Note: the PDK is modified. The flow below ran on ASAP7 with modified .lib files, in which the cells' delays, pin capacitances and power were randomly rescaled. The results are therefore not those of the original ASAP7. The other PDK files (.lef, .gds, wire RC) are unchanged.

`config.mk`:
```
export PLATFORM = asap7
export DESIGN_NAME = gpio_mmio
export DESIGN_NICKNAME = d
export VERILOG_FILES = /design/src/rtl/gpio_mmio.sv
export SDC_FILE = /design/constraint.sdc
export NUM_CORES = 1
export LEC_CHECK = 0
export BUFFER_PORTS_ARGS = -buffer_cell BUFx2_ASAP7_75t_R
export CAP_MARGIN = 20
export CORE_ASPECT_RATIO = 2
export CORE_MARGIN = 1
export CORE_UTILIZATION = 51
export CORNER = TC
export CTS_CLUSTER_SIZE = 16
export DETAILED_ROUTE_END_ITERATION = 10
export PLACE_DENSITY_LB_ADDON = 0.25
export SYNTH_ARGS = -nofsm -noshare
export SYNTH_HDL_FRONTEND = slang
export SYNTH_SLANG_ARGS = --single-unit
export TC_NLDM_LIB_FILES = /design/modified/asap7sc7p5t_AO_RVT_TT_nldm_211120.lib /design/modified/asap7sc7p5t_INVBUF_RVT_TT_nldm_220122.lib /design/modified/asap7sc7p5t_OA_RVT_TT_nldm_211120.lib /design/modified/asap7sc7p5t_SIMPLE_RVT_TT_nldm_211120.lib /design/modified/asap7sc7p5t_SEQ_RVT_TT_nldm_220123.lib
```
`constraint.sdc`:
```
# times in ps, capacitances in fF
create_clock -name clk -period 330 [get_ports clk]
set_input_delay 16.5 -clock clk [delete_from_list [all_inputs] [get_ports clk]]
set_output_delay 16.5 -clock clk [all_outputs]
set_load 2 [all_outputs]
```
`src/rtl/gpio_mmio.sv`:
```
// gpio_mmio: memory-mapped GPIO with synchronised, debounced buttons, W1C press latching and LED outputs.
// Define GPIO_PWM_EN to add an 8-bit PWM duty register (offset 3) that dims the LED outputs.
module gpio_mmio #(
    parameter int          N_BTN      = 4,
    parameter int          N_LED      = 4,
    parameter logic [15:0] BASE       = 16'h6000,
    parameter int          DEB_CYCLES = 1000
) (
    input  logic             clk,
    input  logic             reset_n,
    input  logic [15:0]      address,
    input  logic [15:0]      in,
    input  logic             load,
    output logic [15:0]      out,
    output logic             hit,
    input  logic [N_BTN-1:0] btn,
    output logic [N_LED-1:0] led,
    output logic             irq
);
    localparam int CW = $clog2(DEB_CYCLES + 1);

    logic [N_BTN-1:0] sync1, sync2, state, edge_q, rise_q, toggle, clr;
    logic [CW-1:0]    cnt [N_BTN];
    logic [N_LED-1:0] led_q;
    logic [1:0]       off;
    logic             we;

    assign hit = address[15:2] == BASE[15:2];
    assign off = address[1:0];
    assign we  = load && hit;
    assign clr = (we && off == 2'd1) ? in[N_BTN-1:0] : '0;
    assign irq = |edge_q;

    always_comb begin
        toggle = '0;
        for (int i = 0; i < N_BTN; i++)
            toggle[i] = (sync2[i] != state[i]) && (cnt[i] == CW'(DEB_CYCLES - 1));
    end

    // rise_q delays the press event one cycle so EDGE follows STATE; set beats a same-cycle clear
    always_ff @(posedge clk or negedge reset_n) begin
        if (!reset_n) begin
            sync1  <= '0;
            sync2  <= '0;
            state  <= '0;
            rise_q <= '0;
            edge_q <= '0;
            led_q  <= '0;
            for (int i = 0; i < N_BTN; i++)
                cnt[i] <= '0;
        end else begin
            sync1  <= ~btn;
            sync2  <= sync1;
            state  <= state ^ toggle;
            rise_q <= toggle & ~state;
            edge_q <= (edge_q & ~clr) | rise_q;
            if (we && off == 2'd2)
                led_q <= in[N_LED-1:0];
            for (int i = 0; i < N_BTN; i++)
                cnt[i] <= (sync2[i] == state[i] || toggle[i]) ? '0 : cnt[i] + 1'b1;
        end
    end

`ifdef GPIO_PWM_EN
    logic [7:0] pwm_cnt, duty;

    always_ff @(posedge clk or negedge reset_n) begin
        if (!reset_n) begin
            pwm_cnt <= '0;
            duty    <= 8'hFF;
        end else begin
            pwm_cnt <= pwm_cnt + 8'd1;
            if (we && off == 2'd3)
                duty <= in[7:0];
        end
    end

    assign led = led_q & {N_LED{duty == 8'hFF || pwm_cnt < duty}};
`else
    assign led = led_q;
`endif

    always_comb begin
        out = '0;
        if (hit && off == 2'd0) out[N_BTN-1:0] = state;
        if (hit && off == 2'd1) out[N_BTN-1:0] = edge_q;
        if (hit && off == 2'd2) out[N_LED-1:0] = led_q;
`ifdef GPIO_PWM_EN
        if (hit && off == 2'd3) out[7:0] = duty;
`endif
    end
endmodule
```
`asap7_excerpts/config.mk`:
```
# Some lines of asap7/config.mk
# A value set with ?= is a default, which the design's own settings replace.
export DONT_USE_CELLS          = *x1p*_ASAP7* *xp*_ASAP7*
export DONT_USE_CELLS          += SDF* ICG*
export PLACE_DENSITY ?= 0.60
export MIN_ROUTING_LAYER       ?= M2
export MIN_CLK_ROUTING_LAYER   ?= M4
export MAX_ROUTING_LAYER       ?= M7
```
`asap7_excerpts/tech.lef`:
```
# Some lines of asap7/lef/asap7_tech_1x_201209.lef
LAYER M2
  TYPE ROUTING ;
  DIRECTION HORIZONTAL ;
  WIDTH 0.018 ;
  PITCH 0.045 0.036 ;
END M2
LAYER M3
  TYPE ROUTING ;
  DIRECTION VERTICAL ;
  PITCH 0.036 ;
  WIDTH 0.018 ;
END M3
LAYER M4
  TYPE ROUTING ;
  DIRECTION HORIZONTAL ;
  PITCH 0.048 ;
  WIDTH 0.024 ;
END M4
LAYER M5
  TYPE ROUTING ;
  DIRECTION VERTICAL ;
  PITCH 0.048 ;
  WIDTH 0.024 ;
END M5
LAYER M6
  TYPE ROUTING ;
  DIRECTION HORIZONTAL ;
  PITCH 0.064 ;
  WIDTH 0.032 ;
END M6
LAYER M7
  TYPE ROUTING ;
  DIRECTION VERTICAL ;
  PITCH 0.064 ;
  WIDTH 0.032 ;
  TYPE ROUTING ;
  DIRECTION VERTICAL ;
END M7
# Some lines of asap7/lef/asap7sc7p5t_28_R_1x_220121a.lef
SITE asap7sc7p5t
  CLASS CORE ;
  SIZE 0.054 BY 0.270 ;
END asap7sc7p5t
```
`asap7_excerpts/setRC.tcl`:
```
# Some lines of asap7/setRC.tcl
# kohm/um and fF/um, for estimates until the routed wires are extracted.
set_layer_rc -layer M2 -resistance 4.62311E-02 -capacitance 1.84542E-01
set_layer_rc -layer M3 -resistance 3.63251E-02 -capacitance 1.53955E-01
set_layer_rc -layer M4 -resistance 2.03083E-02 -capacitance 1.89434E-01
set_layer_rc -layer M5 -resistance 1.93005E-02 -capacitance 1.71593E-01
set_layer_rc -layer M6 -resistance 1.18619E-02 -capacitance 1.76146E-01
set_layer_rc -layer M7 -resistance 1.25311E-02 -capacitance 1.47030E-01
set_wire_rc -signal -resistance 3.23151E-02 -capacitance 1.73323E-01
set_wire_rc -clock -resistance 5.13971E-02 -capacitance 1.44549E-01
```
`asap7_excerpts/modified/cells.lib`:
```
/* modified .lib: these are not the original PDK's values */
/* Excerpt of the modified library that the flow read. It holds, for a selection of cell families,
   the type with the most instances after synthesis of the first run. Some cells of the worst setup
   path after synthesis of the first run are included. Some of that path's arcs have their delay
   table, with only the index points near the path's slews and loads. Of an arc's conditions, only
   those that set its delay on the path are kept. The other tables are samples, cut to their first
   index points. All files have the units and conditions of the first. Everything else is left out.
   */
/* /design/modified/asap7sc7p5t_AO_RVT_TT_nldm_211120.lib (modified) */
library (asap7sc7p5t_AO_RVT_TT_nldm_211120) {
  delay_model : table_lookup;
  capacitive_load_unit (1,ff);
  leakage_power_unit : "1pW";
  time_unit : "1ps";
  voltage_unit : "1V";
  nom_voltage : 0.7;
  lu_table_template (delay_template_7x7_x1) {
    variable_1 : input_net_transition;
    variable_2 : total_output_net_capacitance;
  }
  cell (AO21x1_ASAP7_75t_R) {
    area : 0.08748;
    leakage_power () {
      value : 239.026;
    }
    pin (Y) {
      direction : output;
      function : "(A1 * A2) + (B)";
      timing () {
        related_pin : "A1";
        timing_sense : positive_unate;
        timing_type : combinational;
        cell_rise (delay_template_7x7_x1) {
          index_1 ("5, 10, 20");
          index_2 ("0.72, 1.44");
          values ( \
            "18.1748, 21.742", \
            "19.3824, 22.9479", \
            "21.6008, 25.17" \
          );
        }
      }
    }
    pin (A1) {
      direction : input;
      capacitance : 0.561585;
    }
    pin (A2) {
      direction : input;
      capacitance : 0.57572;
    }
    pin (B) {
      direction : input;
      capacitance : 0.576444;
    }
  }
}
/* /design/modified/asap7sc7p5t_INVBUF_RVT_TT_nldm_220122.lib (modified) */
library (asap7sc7p5t_INVBUF_RVT_TT_nldm_211120) {
  lu_table_template (delay_template_7x7_x1) {
    variable_1 : input_net_transition;
    variable_2 : total_output_net_capacitance;
  }
  cell (BUFx2_ASAP7_75t_R) {
    area : 0.0729;
    leakage_power () {
      value : 306.958;
    }
    pin (Y) {
      direction : output;
      function : "A";
      timing () {
        related_pin : "A";
        timing_sense : positive_unate;
        timing_type : combinational;
        cell_rise (delay_template_7x7_x1) {
          index_1 ("5, 10");
          index_2 ("1.44, 2.88");
          values ( \
            "26.737, 31.9717", \
            "29.5436, 34.6683" \
          );
        }
      }
    }
    pin (A) {
      direction : input;
      capacitance : 0.491537;
    }
  }
  cell (INVx1_ASAP7_75t_R) {
    area : 0.04374;
    leakage_power () {
      value : 98.7365;
    }
    pin (Y) {
      direction : output;
      function : "!A";
      timing () {
        related_pin : "A";
        timing_sense : negative_unate;
        timing_type : combinational;
        cell_rise (delay_template_7x7_x1) {
          index_1 ("5, 10, 20");
          index_2 ("0.72, 1.44");
          values ( \
            "11.8112, 16.8285", \
            "14.8759, 19.8632", \
            "19.8244, 26.1093" \
          );
        }
      }
    }
    pin (A) {
      direction : input;
      capacitance : 0.632327;
    }
  }
}
/* /design/modified/asap7sc7p5t_OA_RVT_TT_nldm_211120.lib (modified) */
library (asap7sc7p5t_OA_RVT_TT_nldm_211120) {
  lu_table_template (delay_template_7x7_x1) {
    variable_1 : input_net_transition;
    variable_2 : total_output_net_capacitance;
  }
  cell (OAI21x1_ASAP7_75t_R) {
    area : 0.11664;
    leakage_power () {
      value : 172.305;
    }
    pin (Y) {
      direction : output;
      function : "(!A1 * !A2) + (!B)";
      timing () {
        related_pin : "A1";
        timing_sense : negative_unate;
        timing_type : combinational;
        cell_rise (delay_template_7x7_x1) {
          index_1 ("5, 10, 20");
          index_2 ("0.72, 1.44, 2.88");
          values ( \
            "20.1466, 25.7037, 36.7325", \
            "23.1048, 28.7176, 39.8161", \
            "29.2406, 35.1448, 46.2819" \
          );
        }
      }
    }
    pin (A1) {
      direction : input;
      capacitance : 0.878796;
    }
    pin (A2) {
      direction : input;
      capacitance : 0.752473;
    }
    pin (B) {
      direction : input;
      capacitance : 0.988045;
    }
  }
}
/* /design/modified/asap7sc7p5t_SIMPLE_RVT_TT_nldm_211120.lib (modified) */
library (asap7sc7p5t_SIMPLE_RVT_TT_nldm_211120) {
  lu_table_template (delay_template_7x7_x1) {
    variable_1 : input_net_transition;
    variable_2 : total_output_net_capacitance;
  }
  power_lut_template (power_template_7x7_x1) {
    variable_1 : input_transition_time;
    variable_2 : total_output_net_capacitance;
  }
  cell (AND2x2_ASAP7_75t_R) {
    area : 0.08748;
    pin (Y) {
      direction : output;
      function : "(A * B)";
      timing () {
        related_pin : "B";
        timing_sense : positive_unate;
        timing_type : combinational;
        cell_rise (delay_template_7x7_x1) {
          index_1 ("5, 10, 20, 40");
          index_2 ("1.44, 2.88");
          values ( \
            "27.724, 32.8896", \
            "30.0901, 35.2458", \
            "34.4488, 39.5665", \
            "41.7354, 46.9782" \
          );
        }
      }
    }
    pin (A) {
      direction : input;
      capacitance : 0.492993;
    }
    pin (B) {
      direction : input;
      capacitance : 0.536848;
    }
  }
  cell (AND3x1_ASAP7_75t_R) {
    area : 0.08748;
    leakage_power () {
      value : 244.847;
    }
    pin (Y) {
      direction : output;
      function : "(A * B * C)";
      internal_power () {
        related_pin : "C";
        rise_power (power_template_7x7_x1) {
          index_1 ("5, 10, 20");
          index_2 ("0.72, 1.44");
          values ( \
            "0.0884578, 0.0923165", \
            "0.085549, 0.0892308", \
            "0.0812606, 0.0846011" \
          );
        }
      }
    }
    pin (A) {
      direction : input;
      capacitance : 0.60155;
    }
    pin (B) {
      direction : input;
      capacitance : 0.564075;
    }
    pin (C) {
      direction : input;
      capacitance : 0.563336;
    }
  }
  cell (NAND2x1_ASAP7_75t_R) {
    area : 0.08748;
    leakage_power () {
      value : 185.208;
    }
    pin (Y) {
      direction : output;
      function : "(!A) + (!B)";
      timing () {
        related_pin : "A";
        timing_sense : negative_unate;
        timing_type : combinational;
        cell_rise (delay_template_7x7_x1) {
          index_1 ("5, 10");
          index_2 ("0.72, 1.44, 2.88");
          values ( \
            "12.9714, 16.6766, 23.9035", \
            "15.1156, 18.9425, 26.1453" \
          );
        }
      }
      internal_power () {
        related_pin : "B";
        rise_power (power_template_7x7_x1) {
          index_1 ("5, 10, 20");
          index_2 ("0.72, 1.44");
          values ( \
            "0.201651, 0.209672", \
            "0.193718, 0.200002", \
            "0.18587, 0.190652" \
          );
        }
      }
    }
    pin (A) {
      direction : input;
      capacitance : 0.762441;
    }
    pin (B) {
      direction : input;
      capacitance : 0.762555;
    }
  }
  cell (NOR3x1_ASAP7_75t_R) {
    area : 0.16038;
    leakage_power () {
      value : 238.899;
    }
    pin (Y) {
      direction : output;
      function : "(!A * !B * !C)";
      timing () {
        related_pin : "A";
        timing_sense : negative_unate;
        timing_type : combinational;
        cell_rise (delay_template_7x7_x1) {
          index_1 ("5, 10, 20");
          index_2 ("0.72, 1.44");
          values ( \
            "11.1793, 14.8243", \
            "12.8223, 16.5685", \
            "15.7464, 20.0545" \
          );
        }
      }
    }
    pin (A) {
      direction : input;
      capacitance : 0.98688;
    }
    pin (B) {
      direction : input;
      capacitance : 0.958658;
    }
    pin (C) {
      direction : input;
      capacitance : 0.9264;
    }
  }
  cell (OR3x1_ASAP7_75t_R) {
    area : 0.08748;
    leakage_power () {
      value : 119.532;
    }
    pin (Y) {
      direction : output;
      function : "(A) + (B) + (C)";
      timing () {
        related_pin : "C";
        timing_sense : positive_unate;
        timing_type : combinational;
        cell_fall (delay_template_7x7_x1) {
          index_1 ("20, 40, 80");
          index_2 ("0.72, 1.44");
          values ( \
            "33.9671, 37.8822", \
            "37.9869, 41.9406", \
            "43.7428, 47.8644" \
          );
        }
      }
    }
    pin (A) {
      direction : input;
      capacitance : 0.425886;
    }
    pin (B) {
      direction : input;
      capacitance : 0.398205;
    }
    pin (C) {
      direction : input;
      capacitance : 0.398411;
    }
  }
  cell (OR4x2_ASAP7_75t_R) {
    area : 0.11664;
    pin (Y) {
      direction : output;
      function : "(A) + (B) + (C) + (D)";
      timing () {
        related_pin : "D";
        timing_sense : positive_unate;
        timing_type : combinational;
        cell_fall (delay_template_7x7_x1) {
          index_1 ("20, 40, 80, 160");
          index_2 ("1.44, 2.88");
          values ( \
            "52.6974, 57.8226", \
            "56.3625, 61.5011", \
            "62.4573, 67.6931", \
            "71.1453, 76.5831" \
          );
        }
      }
    }
    pin (A) {
      direction : input;
      capacitance : 0.427861;
    }
    pin (B) {
      direction : input;
      capacitance : 0.397135;
    }
    pin (C) {
      direction : input;
      capacitance : 0.394793;
    }
    pin (D) {
      direction : input;
      capacitance : 0.407331;
    }
  }
  cell (TIEHIx1_ASAP7_75t_R) {
    area : 0.04374;
    leakage_power () {
      value : 1.95534;
    }
    pin (H) {
      direction : output;
      function : "1";
    }
  }
  cell (XOR2x2_ASAP7_75t_R) {
    area : 0.16038;
    leakage_power () {
      value : 581.487;
    }
    pin (Y) {
      direction : output;
      function : "(A * !B) + (!A * B)";
      timing () {
        related_pin : "B";
        timing_sense : negative_unate;
        timing_type : combinational;
        when : "A";
        cell_rise (delay_template_7x7_x1) {
          index_1 ("10, 20");
          index_2 ("1.44, 2.88");
          values ( \
            "65.1223, 72.3244", \
            "71.7049, 78.906" \
          );
        }
      }
    }
    pin (A) {
      direction : input;
      capacitance : 0.84717;
    }
    pin (B) {
      direction : input;
      capacitance : 0.894269;
    }
  }
}
/* /design/modified/asap7sc7p5t_SEQ_RVT_TT_nldm_220123.lib (modified) */
library (asap7sc7p5t_SEQ_RVT_TT_nldm_220123) {
  lu_table_template (delay_template_7x7) {
    variable_1 : input_net_transition;
    variable_2 : total_output_net_capacitance;
  }
  power_lut_template (passive_power_template_7x1) {
    variable_1 : input_transition_time;
  }
  cell (DFFASRHQNx1_ASAP7_75t_R) {
    area : 0.37908;
    leakage_power () {
      value : 568.453;
    }
    pin (QN) {
      direction : output;
      function : "IQN";
      timing () {
        related_pin : "CLK";
        timing_sense : non_unate;
        timing_type : rising_edge;
        cell_fall (delay_template_7x7) {
          index_1 ("5, 10, 20");
          index_2 ("2.88, 5.76");
          values ( \
            "71.2491, 85.484", \
            "73.0821, 87.317", \
            "76.6446, 90.882" \
          );
        }
      }
    }
    pin (CLK) {
      direction : input;
      capacitance : 0.467528;
      internal_power () {
        when : "(!D * !RESETN * !SETN * !QN)";
        rise_power (passive_power_template_7x1) {
          index_1 ("5, 10");
          values ( \
            "0.413872, 0.409367" \
          );
        }
      }
    }
    pin (D) {
      direction : input;
      capacitance : 0.567296;
    }
    pin (RESETN) {
      direction : input;
      capacitance : 0.747188;
    }
    pin (SETN) {
      direction : input;
      capacitance : 1.09024;
    }
    ff (IQN,IQNN) {
      clear : "!SETN";
      clocked_on : "CLK";
      next_state : "!D";
      preset : "!RESETN";
    }
  }
}
```
# results with the modified .lib
### Cells and area after synthesis of the first run, for the excerpt's cell types

Cells by type:

| cell type | number | area (um2) |
|---|---|---|
| DFFASRHQNx1 | 64 | 24.261 |
| AND3x1 | 34 | 2.974 |
| INVx1 | 28 | 1.225 |
| NAND2x1 | 25 | 2.187 |
| AND2x2 | 21 | 1.837 |
| OR3x1 | 14 | 1.225 |
| BUFx2 | 14 | 1.021 |
| XOR2x2 | 13 | 2.085 |
| OAI21x1 | 13 | 1.516 |
| AO21x1 | 6 | 0.525 |
| NOR3x1 | 3 | 0.481 |
| OR4x2 | 2 | 0.233 |
| TIEHIx1 | 1 | 0.044 |
| other types (14) | 47 | 5.205 |
| total | 285 | 44.819 |

### Worst setup path after synthesis of the first run, arc by arc

Ideal clock, no wire load.

| start of the path | value |
|---|---|
| path kind | register to register |
| launch clock arrival | 0.0 ps |

Arcs:

| cell type | timing arc | transitions | input transition (ps) | fanout | output load (fF) | cell delay (ps) |
|---|---|---|---|---|---|---|
| DFFASRHQNx1 | CLK -> QN | rise -> fall | 0.0 | 5 | 3.05 | 70.2 |
| OR4x2 | D -> Y | fall -> fall | 41.6 | 5 | 2.88 | 61.7 |
| OR4x2 | D -> Y | fall -> fall | 24.7 | 4 | 2.59 | 57.7 |
| OR3x1 | C -> Y | fall -> fall | 23.5 | 2 | 1.44 | 38.6 |
| XOR2x2 | B -> Y | fall -> rise | 18.8 | 1 | 0.54 | 66.4 |
| AND2x2 | B -> Y | rise -> rise | 16.9 | 1 | 0.57 | 30.0 |

| at the end point | value |
|---|---|
| data arrival time | 324.6 ps |
| required time | 308.0 ps |
| setup slack | -16.6 ps |

# results with the modified .lib
==> results of run 1 <==
[worst max path at each step]
| stage | start | endpoint | slack, ps | depth (start not counted) |
|---|---|---|---|---|
| 3_5_place_dp | cnt[33]$_DFF_PN0_ | cnt[39]$_DFF_PN0_ | 0.9 | 5 |
| 2_1_floorplan | cnt[30]$_DFF_PN0_ | cnt[39]$_DFF_PN0_ | -6 | 5 |
| 5_1_grt | led[0]$_DFFE_PN0P_ | out[0] | -42 | 5 |
| 6_report | led[0]$_DFFE_PN0P_ | out[0] | -27 | 5 |
| 4_1_cts | led[0]$_DFFE_PN0P_ | out[0] | -31 | 5 |
| 3_3_place_gp | cnt[33]$_DFF_PN0_ | cnt[39]$_DFF_PN0_ | 4 | 5 |
[critical path, cell delays in order, from the launching register on]
cell and delay, ps:
DFFASRHQNx1 76, AND2x2 40, AO21x1 25, OAI22x1 28, AND2x2 44, BUFx6f 29
[registers in the layout, summed over array words and instances, names as in the netlist]
| signal | flops |
|---|---|
| sync2 | 4 |
| sync1 | 4 |
| state | 4 |
| cnt | 40 |
| led | 4 |
| rise_q | 4 |
| edge_q | 4 |
[Yosys cell counts]
| cell | number |
|---|---|
| NOR3x1 | 3 |
| XOR2x2 | 13 |
| XNOR2x1 | 1 |
| XNOR2x2 | 3 |
| OR5x1 | 6 |
| INVx1 | 28 |
| DFFASRHQNx1 | 64 |
| OR3x1 | 14 |
| TIELOx1 | 1 |
| OR4x1 | 9 |
| OAI21x1 | 13 |
| OR2x2 | 5 |
| OA21x2 | 4 |
| NAND2x1 | 25 |
| BUFx2 | 14 |
| AO21x1 | 6 |
| AOI21x1 | 1 |
| AND2x2 | 21 |
| TIEHIx1 | 1 |
| OR4x2 | 2 |
| AND5x1 | 2 |
| AND3x1 | 34 |
| OAI22x1 | 4 |
| AND4x1 | 6 |
| BUFx3 | 2 |
| AND2x4 | 1 |
| NOR2x1 | 2 |
[final cells by class]
| type | instances | area (um^2) | area share [%] |
|---|---|---|---|
| tie | 76 | 3.32 | 5.63 |
| inverter | 28 | 1.24 | 2.10 |
| clock buffer | 12 | 1.27 | 2.15 |
| sequential | 64 | 24.3 | 41.1 |
| timing repair buffer | 93 | 7.80 | 13.2 |
| clock inverter | 3 | 0.190 | 0.321 |
| tap | 96 | 2.80 | 4.74 |
| multi-input combinational | 175 | 18.2 | 30.8 |
[layer usage]
metal / GRT usage [%] / part of all wire, % / up-vias
M1: - / - / 1199
M2: 12.8 / 31 / 1631
M3: 17.8 / 58 / 118
M4: 2.13 / 5.2 / 40
M5: 3.44 / 5.1 / 0
M6: 0 / 0 / 0
M7: 0 / 0 / -
[cell families (layout without fill, tap and decap cells)]
kind of cell / after synthesis / after routing / share of synthesized area (%)
simple gates: 130 / 130 / 27.1
compound gates: 28 / 28 / 7.03
buf+inv: 44 / 136 / 5.40
flops: 64 / 64 / 54.1
other cells: 2 / 76 / 0.195
xor+xnor: 17 / 17 / 6.12
[report_power, final]
group	total [mW]	leakage (nW)	switching (mW)	internal [mW]
logic	0.0498	67.0	0.0255	0.0242
clock network	0.148	3.68	0.0761	0.0719
registers	0.232	19.5	0.00311	0.229
total	0.430	90.2	0.105	0.325
[what timing repair did]
| action | 4_1_cts | 5_1_grt |
|---|---|---|
| setup buffers | 9 | 3 |
| hold buffers | 24 | 0 |
| resized for setup | 8 | 6 |
| pin swaps | 2 | 3 |
| setup endpoints to repair | 5 | 13 |
| hold endpoints to repair | 40 | 0 |
==> qor.yml, run 1 <==
run_status: "complete, but fails checks"
violations: "negative setup slack"
yosysTopAreaCellShare_pct: 54.1
gp_congestion: 0.509
r2r-end: "cnt[39]$_DFF_PN0_"
design_area_um2: 59.1
required_ps: 314
overflow: 0
grt_max_degree: 29
clock_skew_ps: 7.60
grt_pass1_vias: 3043
avgSynthCellArea_um2: 0.157
dr.pass1.iters: 2
synth_top_area_cell: "DFFASRHQNx1"
start_util_pct: 52.5
syn_to_final_growth_pct: 31.8
grt_pass1_wl_um: 1270
tightestPinTransition_ps: 196
worst_hold_path_type: "in2async"
postPlaceCellArea_um2: 54.3
cap_violations: 0
syn_inst: 285
r2r_cells: 5
rows: 48
drc: 0
arrival_ps: 340
ys_top_cells_by_area: "DFFASRHQNx1, AND3x1, NAND2x1"
cts_buffers: 9
io_buffers: 36
die_w_um: 8.63
end_kind: "primary output"
placed_cells: 496
irDropWorstVdd_mv: 1.93
p_per_area_nw_per_um2: 7280
critPathKind: "reg2out"
hold_slack_ps: 3.51
setup_viol: 5
nFillCells: 485
hold_viol_final: 0
startpoint_type: "register"
track_usage_pct: 7.49
final_nets: 486
total_power_uw: 430
drive_gt1_share_pct: 35.7
instances_no_fill: 547
cp_max_fo: 3
finish.utilization_pct: 69.2
setup_tns_ps: -88.7
detail-route-antenna-nets: 0
drt-wirelength-per-cell_um: 1.37
die_area_um2: 132
cts_root_buf: "BUFx4"
core_um2: 85.4
wl_m3_um: 438
clk_pin_slew_ps: 32
insertion_delay_ps: 100
cts_tree: "done"
r2r-start: "cnt[31]$_DFF_PN0_"
yosysSeqAreaShare_pct: 54.1
io_pins: 61
ys_seq_elements: 64
ff2ff_setup_slack_ps: -1
grt_setup_unrepaired: "true"
drtIter0Drc: 33
die_h_um: 15.3
finalCriticalPeriod_ps: 357
period_share_pct: 108
cts.sinks: 64
slew_headroom_pct: 38.8
vias: 2988
leakagePower_nw: 90.2
final_cell_mix: "DFFASRHQNx1, TIEHIx1, BUFx2"
layout_setup_ws_ps: -26.9
m2_length_um: 233
yosys_warnings: 1
synth_cell_types: 27
syn_area_um2: 44.8
dp_hpwl_um: 564
via_per_inst: 5.46
clock.fmax_mhz: 2800
cts_buffer_depth: 2
wl_m4_um: 39
drt_wl_total_um: 749
htreeDepth: 3
dpl_worst_slack_ps: 0.921
drv_slew: 0
diodes: 0
Note: power is estimated with default switching activity, not from simulation.
==> run 2: changes to the inputs <==
--- a/config.mk
+++ b/config.mk
@@ -9,7 +9,7 @@
 export CAP_MARGIN = 20
 export CORE_ASPECT_RATIO = 2
 export CORE_MARGIN = 1
-export CORE_UTILIZATION = 51
+export CORE_UTILIZATION = 45
 export CORNER = TC
 export CTS_CLUSTER_SIZE = 16
 export DETAILED_ROUTE_END_ITERATION = 10
# results with the modified .lib
==> run 2 against run 1 <==
Compared with the run above: setup slack improved by 1.4 ps; register-to-register slack better by 6 ps; global-route usage shrank 0.58 points; the flow still finishes with violations (negative setup slack).
==> qor.yml, run 2 (synthesis results as in run 1) <==
run_status: "complete, but fails checks"
violations: "negative setup slack"
detail-route-antenna-nets: 0  # unchanged
critical-path-top-delay-family: "simple AND/OR/NAND/NOR gates"
end_kind: "primary output"
period_share_pct: 108  # -0.44 points
grt_pass1_vias: 3019  # -0.79%
r2r-start: "cnt[33]$_DFF_PN0_"
grt_max_degree: 31  # +6.9%
clock.fmax_mhz: 2810  # +0.41%
io_buffers: 36  # unchanged
cap_violations: 0  # unchanged
gp_congestion: 0.534  # +5.0%
irDropWorstVdd_mv: 2.29  # +19%
cp_num_buf_inv: 1  # unchanged
tightestPinTransition_ps: 206  # +10.4 ps
wl_m3_um: 444  # +1.4%
die_w_um: 9.06  # +5.0%
layout_setup_ws_ps: -25.4  # +1.45 ps
clk_pin_slew_ps: 33  # about the same
clock_skew_ps: 6.50  # -1.10 ps
regMostFlops: "cnt"
htreeDepth: 3  # unchanged
arrival_ps: 339  # about the same
postPlaceCellArea_um2: 54.5  # +0.54%
drive_gt1_share_pct: 35.3  # -0.37 points
setup_viol: 4  # -1
nFillCells: 523  # +7.8%
final_cell_mix: "DFFASRHQNx1, TIEHIx1, BUFx2"
dr.pass1.iters: 3  # +1
dpl_worst_slack_ps: -2.32  # -3.24 ps
grt_setup_unrepaired: "true"
final_nets: 484  # -0.41%
cp.depth: 5  # unchanged
hold_viol_final: 0  # unchanged
overflow: 0  # unchanged
rows: 51  # +6.3%
syn_to_final_growth_pct: 31.6
vias: 3007  # +0.64%
leakagePower_nw: 88.2  # -2.2%
drtIter0Drc: 40  # +21%
track_usage_pct: 6.91  # -0.58 points
core_um2: 96.7  # +13%
crit_path_start: "led[3]$_DFFE_PN0P_"
die_area_um2: 146  # +11%
critPathMaxStageDelay_ps: 73  # -3 ps
worstPathCellList: "AND2x2, AO21x1, OAI22x1, AND2x2, BUFx6f"
r2r_cells: 5  # unchanged
m2_length_um: 241  # +3.4%
startpoint_type: "register"
cts.sinks: 64  # unchanged
setup_tns_ps: -82.1  # +6.62 ps
grt_pass1_wl_um: 1300  # +2.7%
cts_tree: "done"
drt_wl_total_um: 774  # +3.3%
wl_m4_um: 64  # +64%
insertion_delay_ps: 99  # about the same
cp_max_fo: 2  # -1
design_area_um2: 59.0  # -0.17%
worst_hold_path_type: "in2async"
cts_buffer_depth: 2  # unchanged
largest_register_ffs: 40  # unchanged
via_per_inst: 5.45  # -0.28%
drv_slew: 0  # unchanged
required_ps: 314  # about the same
diodes: 0  # unchanged
io_pins: 61  # unchanged
finalCriticalPeriod_ps: 355  # -1.45 ps
die_h_um: 16.1  # +5.6%
critical_path.most_common_cell: "AND2x2"
slew_headroom_pct: 35.5  # -3.2 points
dp_hpwl_um: 575  # +1.8%
drc: 0  # unchanged
cp_slowest_cell: "DFFASRHQNx1"
cts_buffers: 9  # unchanged
critPathKind: "reg2out"
start_util_pct: 46.4  # -6.1 points
drt-wirelength-per-cell_um: 1.40  # +2.4%
p_per_area_nw_per_um2: 7310  # +0.51%
cts_root_buf: "BUFx4"
run 2: cell types whose count changed in the layout (fill, tap and decap cells not counted), sizes merged:
cell  delta
BUF      -1
run 2: cell type report:
type                       instances  area, um^2  share of cell area (%)
sequential                        64        24.3                    41.1
multi-input combinational        175        18.2                    30.8
timing repair buffer              91        7.51                    12.7
tie                               76        3.32                    5.64
tap                              102        2.97                    5.04
clock buffer                      13        1.30                    2.20
inverter                          28        1.24                    2.10
clock inverter                     3       0.190                   0.321
run 2: worst register-to-register path, stage delays in order, from the launching register on:
cell and delay [ps]:
DFFASRHQNx1 74, OR4x2 55, OR4x2 49, OR3x1 38, XOR2x2 66, AND2x2 30
run 2: metal layers:
| layer | up-vias | global-route usage, % | share of wire, % |
|---|---|---|---|
| M5 | 0 | 2.45 | 3.0 |
| M2 | 1679 | 12.4 | 31 |
| M7 | - | 0 | 0 |
| M4 | 22 | 2.45 | 8.3 |
| M1 | 1197 | - | - |
| M3 | 109 | 16.0 | 57 |
| M6 | 0 | 0 | 0 |
run 2: metrics by stage:
step                      util [%]  total power [mW]  hold WS [ps]  cells
final                         61.0             0.431          5.18    552
after CTS                     60.5             0.434          3.97    549
after detailed placement      56.4             0.284          39.9    504
after global placement        56.4             0.284          39.6    504
after floorplan                  -             0.269         -5.93    359
after global routing          61.0             0.445          2.55    552
run 2: repair_timing:
action                                  in CTS  in global routing
hold buffers                                24                  0
setup buffers                                5                  3
pin swaps                                    2                  0
gates resized for setup                      8                  4
endpoints found under the setup margin       5                 16
endpoints found under the hold margin       42                  0
run 2: power breakdown:
| group | internal (mW) | switching (mW) | total [mW] |
|---|---|---|---|
| combinational | 0.0242 | 0.0256 | 0.0498 |
| sequential | 0.229 | 0.00307 | 0.232 |
| clock | 0.0723 | 0.0772 | 0.149 |
run 2: path summary, 6_finish.rpt:
kind	slack, ps	to
setup / recovery	-25	out[3]
hold / removal	5	cnt[6]$_DFF_PN0_
setup reg to reg	5	cnt[39]$_DFF_PN0_
hold reg to reg	56	sync2[0]$_DFF_PN0_
max in group asynchronous	236	cnt[32]$_DFF_PN0_
min in group clk	11	led[0]$_DFFE_PN0P_
==> run 3: changes to the inputs <==
==> constraint.sdc (replaced) <==
# times in ps, capacitances in fF
create_clock -name clk -period 320 [get_ports clk]
set_input_delay 16 -clock clk [delete_from_list [all_inputs] [get_ports clk]]
set_output_delay 16 -clock clk [all_outputs]
set_load 2 [all_outputs]
# results with the modified .lib
==> run 3 against run 2 <==
Compared with the run above: utilization up 1.2 points; combinational power increased by 9.2%; critical path depth unchanged; largest cell class unchanged; sequential power is 3% higher; the run still ends with negative setup slack unresolved.
==> qor.yml, run 3 (synthesis results as in run 1) <==
htreeDepth: 3  # unchanged
cts_root_buf: "BUFx4"
r2r_cells: 5  # unchanged
dr.pass1.iters: 4  # +1
finish.utilization_pct: 62.2  # +1.2 points
detail-route-antenna-nets: 0  # unchanged
grt_pass1_wl_um: 1370  # +5.7%
tightestPinTransition_ps: 193  # -13.4 ps
drtIter0Drc: 57  # +43%
die_area_um2: 146  # unchanged
drt_wl_total_um: 796  # +2.8%
largest_register_ffs: 40  # unchanged
cp_max_fo: 2  # unchanged
layout_setup_ws_ps: -29.7  # -4.21 ps
die_w_um: 9.06  # unchanged
core_um2: 96.7  # unchanged
violations: "negative setup slack"
end_kind: "primary output"
p_per_area_nw_per_um2: 7340  # +0.31%
dp_hpwl_um: 598  # +4.1%
finalCriticalPeriod_ps: 350
rows: 51  # unchanged
critPathMaxStageDelay_ps: 70  # -3 ps
period_share_pct: 109
cap_violations: 0  # unchanged
wl_m3_um: 450  # +1.4%
placed_cells: 513  # +1.8%
drv_slew: 0  # unchanged
syn_to_final_growth_pct: 34.1
slew_headroom_pct: 39.7  # +4.2 points
clock_skew_ps: 6.47  # -0.0294 ps
cts_buffer_depth: 2  # unchanged
postPlaceCellArea_um2: 55.3  # +1.3%
overflow: 0  # unchanged
grt_setup_unrepaired: "true"
hold_viol_final: 0  # unchanged
cp_slowest_cell: "DFFASRHQNx1"
final_cell_mix: "DFFASRHQNx1, TIEHIx1, BUFx2"
irDropWorstVdd_mv: 2.54  # +11%
setup_viol: 5  # +1
grt_pass1_vias: 3227  # +6.9%
clk_pin_slew_ps: 32  # about the same
start_util_pct: 46.4  # unchanged
vias: 3112  # +3.5%
final_nets: 499  # +3.1%
regMostFlops: "cnt"
drc: 0  # unchanged
io_buffers: 36  # unchanged
diodes: 0  # unchanged
die_h_um: 16.1  # unchanged
cts_buffers: 9  # unchanged
gp_congestion: 0.585  # +9.5%
leakagePower_nw: 93.3  # +5.7%
cts_tree: "done"
ff2ff_setup_slack_ps: -3  # -8 ps
clock.fmax_mhz: 2860
hold_slack_ps: 6.70  # +1.52 ps
via_per_inst: 5.50  # +0.93%
io_pins: 61  # unchanged
r2r-end: "cnt[39]$_DFF_PN0_"
critPathKind: "reg2out"
track_usage_pct: 7.41  # +0.50 points
design_area_um2: 60.1  # +1.9%
arrival_ps: 334  # -5 ps
insertion_delay_ps: 100  # about the same
wl_m4_um: 52  # -19%
required_ps: 304  # -10 ps
cts.sinks: 64  # unchanged
worst_hold_path_type: "in2async"
run_status: "complete, but fails checks"
r2r-start: "cnt[33]$_DFF_PN0_"
instances_no_fill: 566  # +2.5%
worstPathCellList: "BUFx3, AO21x1, OAI22x1, AND2x2, BUFx6f"
startpoint_type: "register"
drive_gt1_share_pct: 37.7  # +2.4 points
grt_max_degree: 28  # -9.7%
setup_tns_ps: -116  # -34.2 ps
m2_length_um: 243  # +0.83%
nFillCells: 569  # +8.8%
drt-wirelength-per-cell_um: 1.41  # +0.30%
==> run 3: changes by cell type in the layout (fill, tap and decap cells not counted), moves of 2 or more <==
cell / change
BUFx3: +17
INVx2: +4
BUFx2: -2
BUFx6f: -2
INVx1: -2
==> run 3: worst max-delay path: cells and delay by family, from the launching register on <==
family	cells	cell delay, ps
and+or+nand+nor	1	45
DFF	1	70
buffers and inverters	2	68
AOI/OAI and AO/OA	2	52
==> run 3: worst max path at each step <==
stage / end / start / depth (start not counted) / slack [ps]
after floorplan: cnt[39]$_DFF_PN0_ / cnt[30]$_DFF_PN0_ / 5 / -16
after global placement: cnt[39]$_DFF_PN0_ / cnt[33]$_DFF_PN0_ / 5 / -4
after detailed placement: cnt[39]$_DFF_PN0_ / cnt[33]$_DFF_PN0_ / 5 / -9
after CTS: out[3] / state[3]$_DFF_PN0_ / 5 / -35
after global routing: out[1] / state[1]$_DFF_PN0_ / 5 / -47
final: out[3] / state[3]$_DFF_PN0_ / 5 / -30
==> run 3: cell type report <==
type / instances / area [um^2] / area share [%]
clock buffer: 11 / 1.15 / 1.92
clock inverter: 4 / 0.233 / 0.388
tie: 76 / 3.32 / 5.53
inverter: 28 / 1.27 / 2.11
multi-input combinational: 175 / 18.2 / 30.3
sequential: 64 / 24.3 / 40.4
tap: 102 / 2.97 / 4.95
timing repair buffer: 106 / 8.70 / 14.5
==> run 3: timing repair <==
item	4_1_cts	5_1_grt
hold buffers	24	0
resized for setup	8	6
setup buffers	10	5
hold endpoints to repair	39	0
pin swaps	0	5
endpoints found under the setup margin	5	18
==> run 3: through the flow <==
step / setup slack [ps] / total power, mW
finish: -29.7 / 0.441
global route: -46.7 / 0.455
CTS: -34.7 / 0.442
detailed placement: -8.81 / 0.295
global placement: -4.27 / 0.294
floorplan: -15.8 / 0.278
==> run 3: report_power, final <==
group,internal [mW],switching [mW]
sequential,0.236,0.00269
combinational,0.0270,0.0273
clock,0.0688,0.0790
==> run 3: per-layer routing <==
metal  vias up  track usage, %  part of all wire (%)
M5           0            4.05                   6.4
M7           -               0                     0
M1        1226               -                     -
M4          42            2.42                   6.5
M2        1706            13.4                    31
M3         138            16.2                    57
M6           0               0                     0
